[src/rtl/fetch_stage.sv]
// Instruction fetch stage: PC register, level-request imem handshake,
// one-entry skid buffer and registered IF/ID outputs.
module fetch_stage #(
    parameter logic [31:0] RESET_PC = 32'h0000_0000
) (
    input  logic        clk,
    input  logic        reset,
    input  logic        stall,
    input  logic        branchTaken,
    input  logic [31:0] branchTarget,
    output logic        imem_req,
    output logic [31:0] imem_addr,
    input  logic        imem_ready,
    input  logic [31:0] imem_data,
    output logic [4:0]  next_opCode,
    output logic [31:0] next_instr,
    output logic [31:0] next_pcPlus4,
    output logic        if_valid
);

    typedef enum logic {FETCH, SKID} state_t;

    state_t      state, state_nxt;
    logic [31:0] pc, pc_nxt;
    logic [31:0] instr, instr_nxt;
    logic [31:0] pc4, pc4_nxt;
    logic        valid, valid_nxt;
    logic [31:0] skid_instr, skid_instr_nxt;
    logic [31:0] skid_pc4, skid_pc4_nxt;
    logic [31:0] pc_inc;

    assign pc_inc = pc + 32'd4;

    always_ff @(posedge clk) begin
        if (reset) begin
            state      <= FETCH;
            pc         <= RESET_PC;
            instr      <= '0;
            pc4        <= '0;
            valid      <= 1'b0;
            skid_instr <= '0;
            skid_pc4   <= '0;
        end else begin
            state      <= state_nxt;
            pc         <= pc_nxt;
            instr      <= instr_nxt;
            pc4        <= pc4_nxt;
            valid      <= valid_nxt;
            skid_instr <= skid_instr_nxt;
            skid_pc4   <= skid_pc4_nxt;
        end
    end

    always_comb begin
        state_nxt      = state;
        pc_nxt         = pc;
        instr_nxt      = instr;
        pc4_nxt        = pc4;
        valid_nxt      = valid;
        skid_instr_nxt = skid_instr;
        skid_pc4_nxt   = skid_pc4;
        if (branchTaken) begin
            // Redirect outranks stall and drops any in-flight return.
            state_nxt      = FETCH;
            pc_nxt         = {branchTarget[31:2], 2'b00};
            instr_nxt      = '0;
            pc4_nxt        = '0;
            valid_nxt      = 1'b0;
            skid_instr_nxt = '0;
            skid_pc4_nxt   = '0;
        end else begin
            unique case (state)
                FETCH: begin
                    if (imem_ready) begin
                        pc_nxt = pc_inc;
                        if (stall) begin
                            skid_instr_nxt = imem_data;
                            skid_pc4_nxt   = pc_inc;
                            state_nxt      = SKID;
                        end else begin
                            instr_nxt = imem_data;
                            pc4_nxt   = pc_inc;
                            valid_nxt = 1'b1;
                        end
                    end else if (!stall) begin
                        instr_nxt = '0;
                        pc4_nxt   = '0;
                        valid_nxt = 1'b0;
                    end
                end
                SKID: begin
                    if (!stall) begin
                        instr_nxt      = skid_instr;
                        pc4_nxt        = skid_pc4;
                        valid_nxt      = 1'b1;
                        skid_instr_nxt = '0;
                        skid_pc4_nxt   = '0;
                        state_nxt      = FETCH;
                    end
                end
            endcase
        end
    end

    assign imem_req     = (state == FETCH);
    assign imem_addr    = pc;
    assign next_instr   = instr;
    assign next_opCode  = instr[31:27];
    assign next_pcPlus4 = pc4;
    assign if_valid     = valid;

endmodule
[config.mk]
export PLATFORM = asap7
export DESIGN_NAME = fetch_stage
export DESIGN_NICKNAME = d
export VERILOG_FILES = /design/src/rtl/fetch_stage.sv
export SDC_FILE = /design/constraint.sdc
export NUM_CORES = 1
export LEC_CHECK = 0
export BUFFER_PORTS_ARGS = -buffer_cell BUFx2_ASAP7_75t_R
export CORE_ASPECT_RATIO = 0.75
export CORE_UTILIZATION = 50
export CORNER = WC
export CTS_CLUSTER_SIZE = 30
export DETAILED_ROUTE_END_ITERATION = 8
export PLACE_DENSITY = 0.75
export SETUP_SLACK_MARGIN = 20.0
export SYNTH_ARGS = -nofsm -noshare
export SYNTH_HDL_FRONTEND = slang
export SYNTH_SLANG_ARGS = --single-unit
[constraint.sdc]
# times in ps, capacitances in fF
create_clock -name clk -period 650 [get_ports clk]
set_input_delay 32.5 -clock clk [delete_from_list [all_inputs] [get_ports clk]]
set_output_delay 32.5 -clock clk [all_outputs]
set_load 0.5 [all_outputs]
==> results of run 1 <==
-- worst max-delay path: cells and delay by family (launching register included) --
| family | cells | cell delay (ps) |
|---|---|---|
| compound gates | 1 | 48 |
| simple gates | 3 | 285 |
| flops | 1 | 117 |
| xor+xnor | 1 | 71 |
-- Yosys cell counts (5+ instances only) --
cell                  instances  share of area
AND2x2_ASAP7_75t_R           19          0.014
AND3x1_ASAP7_75t_R           10         0.0074
AO21x1_ASAP7_75t_R           23          0.017
AO221x1_ASAP7_75t_R          35          0.043
AO22x1_ASAP7_75t_R           22          0.025
AO32x1_ASAP7_75t_R           54          0.054
AOI21x1_ASAP7_75t_R          25          0.025
AOI22x1_ASAP7_75t_R          10          0.012
BUFx2_ASAP7_75t_R           156          0.097
BUFx3_ASAP7_75t_R             6         0.0045
DFFHQNx1_ASAP7_75t_R        156           0.39
INVx1_ASAP7_75t_R           148          0.055
NAND2x1_ASAP7_75t_R          31          0.023
NOR2x1_ASAP7_75t_R           43          0.032
NOR3x1_ASAP7_75t_R            5         0.0068
OA211x2_ASAP7_75t_R          41          0.041
OA21x2_ASAP7_75t_R           13          0.011
OA22x2_ASAP7_75t_R            8         0.0099
OAI22x1_ASAP7_75t_R          26          0.032
OR2x2_ASAP7_75t_R            10         0.0074
OR3x1_ASAP7_75t_R            45          0.034
OR4x1_ASAP7_75t_R            10         0.0087
XNOR2x2_ASAP7_75t_R          12          0.016
-- power breakdown --
part | switching, mW | internal [mW] | total [mW] | leakage (nW)
clock network | 0.0918 | 0.136 | 0.228 | 121
registers | 0.00655 | 0.232 | 0.239 | 407
logic | 0.0354 | 0.0367 | 0.0733 | 1190
-- state kept, by name, indices dropped and copies added (netlist names) --
register	flops
next_pcPlus4	30
state	1
next_instr	32
if_valid	1
skid_instr	32
imem_addr	30
skid_pc4	30
-- metrics by stage --
| step | utilization | instances |
|---|---|---|
| after floorplan | - | 940 |
| after global placement | 0.530 | 1050 |
| after detailed placement | 0.530 | 1050 |
| after CTS | 0.609 | 1250 |
| after global routing | 0.609 | 1250 |
| final | 0.609 | 1250 |
-- layer usage --
metal / vias up / wire [um] / GRT usage
M3: 715 / 1220 / 0.205
M2: 4986 / 1020 / 0.259
M7: - / 0 / 0
M6: 0 / 1 / 0
M5: 2 / 80 / 0.0272
M4: 94 / 374 / 0.0370
M1: 3564 / - / -
-- placed cells by master, fill, tap and decap left out, types with 3 or more instances in the layout --
cell                  synthesis  final
DFFHQNx1_ASAP7_75t_R        156    156
AOI21x1_ASAP7_75t_R          25     25
BUFx10_ASAP7_75t_R            0     17
OAI21x1_ASAP7_75t_R           3      3
OAI22x1_ASAP7_75t_R          26     26
AO21x1_ASAP7_75t_R           23     23
OR4x1_ASAP7_75t_R            10     10
AND3x1_ASAP7_75t_R           10     10
AND2x2_ASAP7_75t_R           19     19
INVx5_ASAP7_75t_R             0      4
OR4x2_ASAP7_75t_R             3      3
AO221x1_ASAP7_75t_R          35     35
OA21x2_ASAP7_75t_R           13     13
XNOR2x2_ASAP7_75t_R          12     12
OA31x2_ASAP7_75t_R            3      3
BUFx2_ASAP7_75t_R           156    342
OA22x2_ASAP7_75t_R            8      8
XNOR2x1_ASAP7_75t_R           4      4
AOI211x1_ASAP7_75t_R          4      4
NOR2x1_ASAP7_75t_R           43     43
TIELOx1_ASAP7_75t_R           1      4
INVx1_ASAP7_75t_R           148    146
AO22x1_ASAP7_75t_R           22     22
AO32x1_ASAP7_75t_R           54     54
OR3x1_ASAP7_75t_R            45     45
NOR3x1_ASAP7_75t_R            5      5
BUFx24_ASAP7_75t_R            0      3
BUFx3_ASAP7_75t_R             6      6
NAND2x1_ASAP7_75t_R          31     31
OR2x2_ASAP7_75t_R            10     10
AOI22x1_ASAP7_75t_R          10     10
OA211x2_ASAP7_75t_R          41     41
-- cell families (layout without fill, tap and decap cells) --
| group | after synthesis | after routing | synth area share |
|---|---|---|---|
| compound gates | 268 | 268 | 0.287 |
| xor+xnor | 16 | 16 | 0.0223 |
| buf+inv | 315 | 529 | 0.162 |
| flops | 156 | 156 | 0.387 |
| other cells | 1 | 4 | 0.000372 |
| simple gates | 181 | 181 | 0.141 |
-- worst max-delay path by stage --
stage / from / depth (start not counted) / to / slack (ps)
3_3_place_gp: imem_addr[2] / 5 / imem_addr[18] / 133
6_report: imem_addr[2] / 5 / imem_addr[25] / 113
2_1_floorplan: imem_addr[5] / 8 / skid_pc4[20] / 167
3_5_place_dp: imem_addr[2] / 5 / imem_addr[18] / 130
4_1_cts: imem_addr[2] / 5 / next_pcPlus4[18] / 121
5_1_grt: imem_addr[2] / 5 / imem_addr[18] / 106
-- layout make-up --
class | count | area share
Clock buffer | 23 | 0.0367
Clock inverter | 8 | 0.00565
Inverter | 148 | 0.0466
Multi-Input combinational cell | 465 | 0.379
Sequential cell | 156 | 0.326
Tap cell | 96 | 0.0201
Tie cell | 4 | 0.00125
Timing Repair Buffer | 350 | 0.184
==> results.txt, run 1 <==
- Final setup viols: 0
* RSZ-0062 raised after global routing: no
* Hold path cells: 3
* Core ar.: 229 um2
- The worst register-to-register path ends at imem_addr[25].
- After synthesis the netlist holds a flip-flop and latch count of 156.
- The startpoint identified for the worst register-to-register timing path is imem_addr[2].
- Final hold vios: 0
- In the final layout, the multi-input gates occupy 52.9 um2.
- On the critical path, the stage with the largest delay is an instance of DFFHQNx1_ASAP7_75t_R.
- For this run, the total global-route usage over all layers was measured as 0.108.
- The mapped netlist covers 117 um2.
- The tightest min-delay check is of the in2reg type.
* Maximum number of buffers from clock root to sink: 2
- After detailed routing, the average wire length per cell comes to 2.16 um.
- The worst register-to-register path has a depth of 5.
* Total of warnings raised by yosys: 1
- The congestion estimate from routability-driven global placement came to 0.562.
- OpenSTA, run right after detailed placement, puts the worst setup slack at 130 ps.
- The clock drives 156 sinks.
- The analysis attributes to cell leakage a power of 1720 nW.
* Reg-to-reg setup timing slack: 113 ps
* Total power after layout: 0.541 mW
- Fmax: 1.86 GHz
- Placed cell areas: 121 um2
* Headroom to the max-slew limit: 0.266
* CTS hold repair buffers: 169
* Total wire length after detailed routing: 2.69 mm
* Count of instances resized after the clock tree is built: 0
* Clock tree from TritonCTS: done
- Data on the critical path arrives at its endpoint at 651 ps.
- Of the cells placed in the final design, the portion with a size suffix greater than 1 is 0.429.
* Library cells used by synthesis: 36
- HPWL reported at the end of detailed placement: 1.75 mm
* Pin count of the biggest net entering global routing: 67
- Once detail routing completed, the nets flagged for antenna violations numbered 0.
* Via count: 9361
* Worst hold path startpoint: reset
* Post-CTS setup-driven buffer insertion count: 0
* Ratio of final minimum period to clock period: 0.826
- The H-tree was split into 4 levels.
* Total inserted antenna cells: 0
* Instance count of the mapped netlist: 937
* Start-to-end type of the worst setup path: reg2reg
* Total number of nets in the final design: 1211
- Between clock sinks in the finished design, the worst skew comes to 10.8 ps.
- Number of remaining DRC errors: 0
- Die Area: 301 um2
- Worst vdd rail ir drop: 1.70 mV
* Area of all sequential standard cells: 45.5 um2
* GRT overflow: 0
- Wire length of the first global-routing pass: 4.17 mm
* Worst Tran Pin Value: 235 ps
* Max_cap viols: 0
* Router iterations before antenna repair: 5
- The path with the worst hold slack has its endpoint at imem_addr[6].
- STA classifies the critical path endpoint as a flop.
- Critical path fanouts, max: 10
- Power density normalized to cell area: 3880 mW/mm2
- Share of synthesized registers carrying an async set or reset: 0
- Outcome: finished clean
* Via count of the first global-routing pass: 8436
- For this configuration, the core starts out at a cell density of 0.513.
- Kind of start point of the critical path: flop
* Sequential area share after synthesis: 0.387
* DRT iter0 DRCs: 306
- Final Cell Area: 139 um2
- In this run the tool buffered the top-level ports with 165 buffer cells.
- Clock-pin slew was measured on the worst setup and hold paths at 25 ps.
* Aggregate negative setup slack: 0 ps
* Per-instance average area after synthesis: 0.125 um2
- Buffers inserted during clock tree synthesis total 17.
- Clock latency at the later pin of the worst-skew pair: 128 ps
- In this design, the stage delay of the slowest critical-path cell is 118 ps.
- Among all flip-flop cells after synthesis, the most frequent one is DFFHQNx1_ASAP7_75t_R.
* Vertical die dimension: 15.3 um
- The area growth from synthesis to layout is 18.7%.
* Root buffer selected by CTS: BUFx4_ASAP7_75t_R
- Fill cells in the final layout number 1206.
- Across all hold checks on the routed design, the worst slack comes to 1.55 ps.
- CP Data Required Time: 764 ps
* Standard-cell rows: 48
- Measured along the x axis, the die boundary spans 19.7 um.
- The number of pins exceeding their max-slew limit in the final report is 0.
* Boundary pin count: 172
* Post-layout min period: 537 ps
* Final worst slack: 113 ps
- Using the TritonRoute via totals, the vias-per-cell ratio works out to 7.49.
- Crit path cell chain: OR5x1 > OR3x1 > NOR2x1 > XNOR2x2 > AO32x1
No activity file was read; power rests on OpenSTA's default activity.
==> inputs of run 2 (changes only) <==
--- a/config.mk
+++ b/config.mk
@@ -11,7 +11,7 @@
 export CORNER = WC
 export CTS_CLUSTER_SIZE = 30
 export DETAILED_ROUTE_END_ITERATION = 8
-export PLACE_DENSITY = 0.75
+export PLACE_DENSITY = 0.78
 export SETUP_SLACK_MARGIN = 20.0
 export SYNTH_ARGS = -nofsm -noshare
 export SYNTH_HDL_FRONTEND = slang
==> constraint.sdc (replaced) <==
# times in ps, capacitances in fF
create_clock -name clk -period 490 [get_ports clk]
set_input_delay 24.5 -clock clk [delete_from_list [all_inputs] [get_ports clk]]
set_output_delay 24.5 -clock clk [all_outputs]
set_load 0.5 [all_outputs]
==> run 2 against run 1 <==
Effect of this change:
- first-iteration DRC count fell by 15%
- setup slack got worse by 91 ps
- non-clock buffer count rose by 39
- critical path depth did not move
- sequential power rose by 31%
- combinational power rose by 45%
- die area did not move
- hold slack improved by 4.0 ps
- cell count rose by 3.2%
- routed wire length rose by 3.9%
- global-route usage rose by 0.36 points
==> results.txt, run 2 (same netlist as run 1, synthesis figures left out) <==
- Post-DRT Antenna Nets: 0
* RSZ-0062 raised after global routing: yes
- Total M3 wirelength after detailed routing: 1.27 mm
* Starting density of the core: 0.513
- Delay of the slowest critical-path stage: 138 ps
- Crit path cell chain: AND2x2 > NAND2x1 > OR3x1 > OA21x2 > NOR2x1
* Aggregate negative setup slack: 0 ps
- Via count: 9523
* Logic depth of the worst path, buffers included: 5
- Detailed routing placed a total of 376 um of wire on M4.
- CP Data Required Time: 589 ps
- After filler insertion, the fill cell instance count of the layout stands at 1153.
* Ratio of final minimum period to clock period: 0.956
- Counting along the longest clock path gives a buffer depth of 2.
* Register clock-pin slew on the reported worst setup and hold paths: 24 ps
- Final setup viols: 0
- The critical path is of the reg2reg type.
- Counting I/O delays and the setup requirement, the final critical path takes 468 ps.
* Standard-cell rows: 48
- Average detailed-routed wire length per instance: 2.17 um
* GRT overflow: 0
- In the final design database the tool counted 1250 nets.
* Worst hold slack after final layout: 5.53 ps
- The final-report hold violation count came to 0.
* Clk sinks: 156
* Routability cong.: 0.555
- For this run, global-route usage on M3 was measured as 0.214.
- Critical path fanouts, max: 15
* Total routing usage reported by global routing: 0.112
- For this run, global-route usage on M2 was measured as 0.274.
* Vertical die dimension: 15.3 um
- Summed over all layers, the routed wires come to 2.80 mm.
- Buffers inserted during clock tree synthesis total 17.
- Wire length of the first global-routing pass: 4.31 mm
- Avg Vias per Cell: 7.38
* Worst min-delay path category: in2reg
* Final number of max-transition violations: 0
- The worst register-to-register path has a depth of 5.
* Boundary pin count: 172
- Kind of start point of the critical path: flop
- Fraction of final layout cells with drive strength greater than 1: 0.451
- Max-cap violations in this run came to 0.
- Headroom to the max-slew limit: 0.302
- DRT iter0 DRCs: 260
* Pin count of the biggest net entering global routing: 57
- Root buffer selected by CTS: BUFx4_ASAP7_75t_R
- Via count of the first global-routing pass: 8424
* Clock tree from TritonCTS: done
* Fmax: 2.14 GHz
* Layer with the highest usage after global routing: M2
- The H-tree was split into 4 levels.
* Number of buffer cells added on primary ports: 165
- 0 antenna diodes ended up in the layout.
- Router iterations before antenna repair: 4
- For the worst setup path, the data arrival time is 567 ps.
- Area growth from synthesis to layout: 21.3%
* Power density normalized to cell area: 4990 mW/mm2
* Worst-case clock skew: 8.72 ps
- Slowest cell on crit path: DFFHQNx1_ASAP7_75t_R
- Routing usage on M4: 0.0377
* Worst vdd rail ir drop: 2.19 mV
- Core ar.: 229 um2
- Die Area: 301 um2
* Delay-heaviest family, CP: simple AND/OR/NAND/NOR gates
- STA classifies the critical path endpoint as a flop.
- Die X-Extent: 19.7 um
- For this run, design rule violations remaining after detail routing come to 0.
* Outcome: finished clean
- For the pin with the worst max-slew slack, the measured transition is 223 ps.
- The number of buffers and inverters on the critical path is 0.
* Length of routed wiring on M2: 1.09 mm
- Counting instances, the worst hold path has a depth of 6.
- The HPWL after detailed placement is 1.82 mm.
* Most common library cell in the layout ignoring fill and taps: BUFx2_ASAP7_75t_R
* Commonest cells after routing, fill and taps aside: 381 x BUFx2_ASAP7_75t_R, 156 x DFFHQNx1_ASAP7_75t_R, 146 x INVx1_ASAP7_75t_R
- The analysis attributes to cell leakage a power of 1760 nW.
- The clock reaches the later pin of the worst-skew pair after 125 ps.
-- run 2: cell types whose count changed in the layout (fill, tap and decap cells not counted), moves of 2 or more --
| cell | previous run | this run |
|---|---|---|
| BUFx2_ASAP7_75t_R | 342 | 381 |
| BUFx3_ASAP7_75t_R | 6 | 4 |
| BUFx6f_ASAP7_75t_R | 1 | 4 |
| INVx3_ASAP7_75t_R | 2 | 4 |
| INVx5_ASAP7_75t_R | 4 | 2 |
| OR3x1_ASAP7_75t_R | 45 | 43 |
| OR3x2_ASAP7_75t_R | 1 | 3 |
-- run 2: layer usage --
layer | vias up | share of wire
M1 | 3645 | -
M2 | 5071 | 0.39
M3 | 714 | 0.45
M4 | 93 | 0.13
M5 | 0 | 0.022
M6 | 0 | 0
M7 | - | 0
-- run 2: area by class of cell --
cell class	count	area (um2)	share of cell area
clock buffer	23	4.84	0.0340
clock inverter	9	0.846	0.00593
inverter	148	6.50	0.0456
multi-input combinational	465	53.1	0.373
sequential	156	45.5	0.319
tap	96	2.80	0.0196
tie	4	0.175	0.00123
timing repair buffer	389	28.8	0.202
-- run 2: worst paths after layout --
| path | start | end | slack (ps) |
|---|---|---|---|
| hold reg to reg | next_pcPlus4[8] | next_pcPlus4[8] | 89 |
| setup reg to reg | state | skid_pc4[8] | 22 |
| setup / recovery | state | skid_pc4[8] | 22 |
| hold / removal | branchTarget[17] | imem_addr[17] | 6 |
-- run 2: repair_timing --
action,in CTS,in global routing
hold buffers,180,1
pin swaps,0,1
endpoints found under the hold margin,107,1
resized for setup,2,1
setup buffers,0,2
setup endpoints to repair,4,26
-- run 2: worst min-delay path, delay by kind of cell --
family	cells	cell delay, ps
buffers and inverters	4	102
AO/OA/AOI/OAI	2	24
-- run 2: where the power goes --
part / internal, mW / total [mW] / switching, mW
registers: 0.308 / 0.314 / 0.00532
logic: 0.0525 / 0.106 / 0.0526
clock network: 0.170 / 0.291 / 0.120
total: 0.531 / 0.712 / 0.178
-- run 2: metrics by stage --
stage                     cells  utilization  cell area [um2]  worst slack (ps)  power (mW)
after floorplan             940            -              118              7.08       0.391
after global placement     1075        0.539              123              29.4       0.410
after detailed placement   1075        0.539              123              23.9       0.410
after CTS                  1287        0.621              142              30.0       0.713
after global routing       1290        0.623              142              11.8       0.728
final                      1290        0.623              142              21.8       0.712
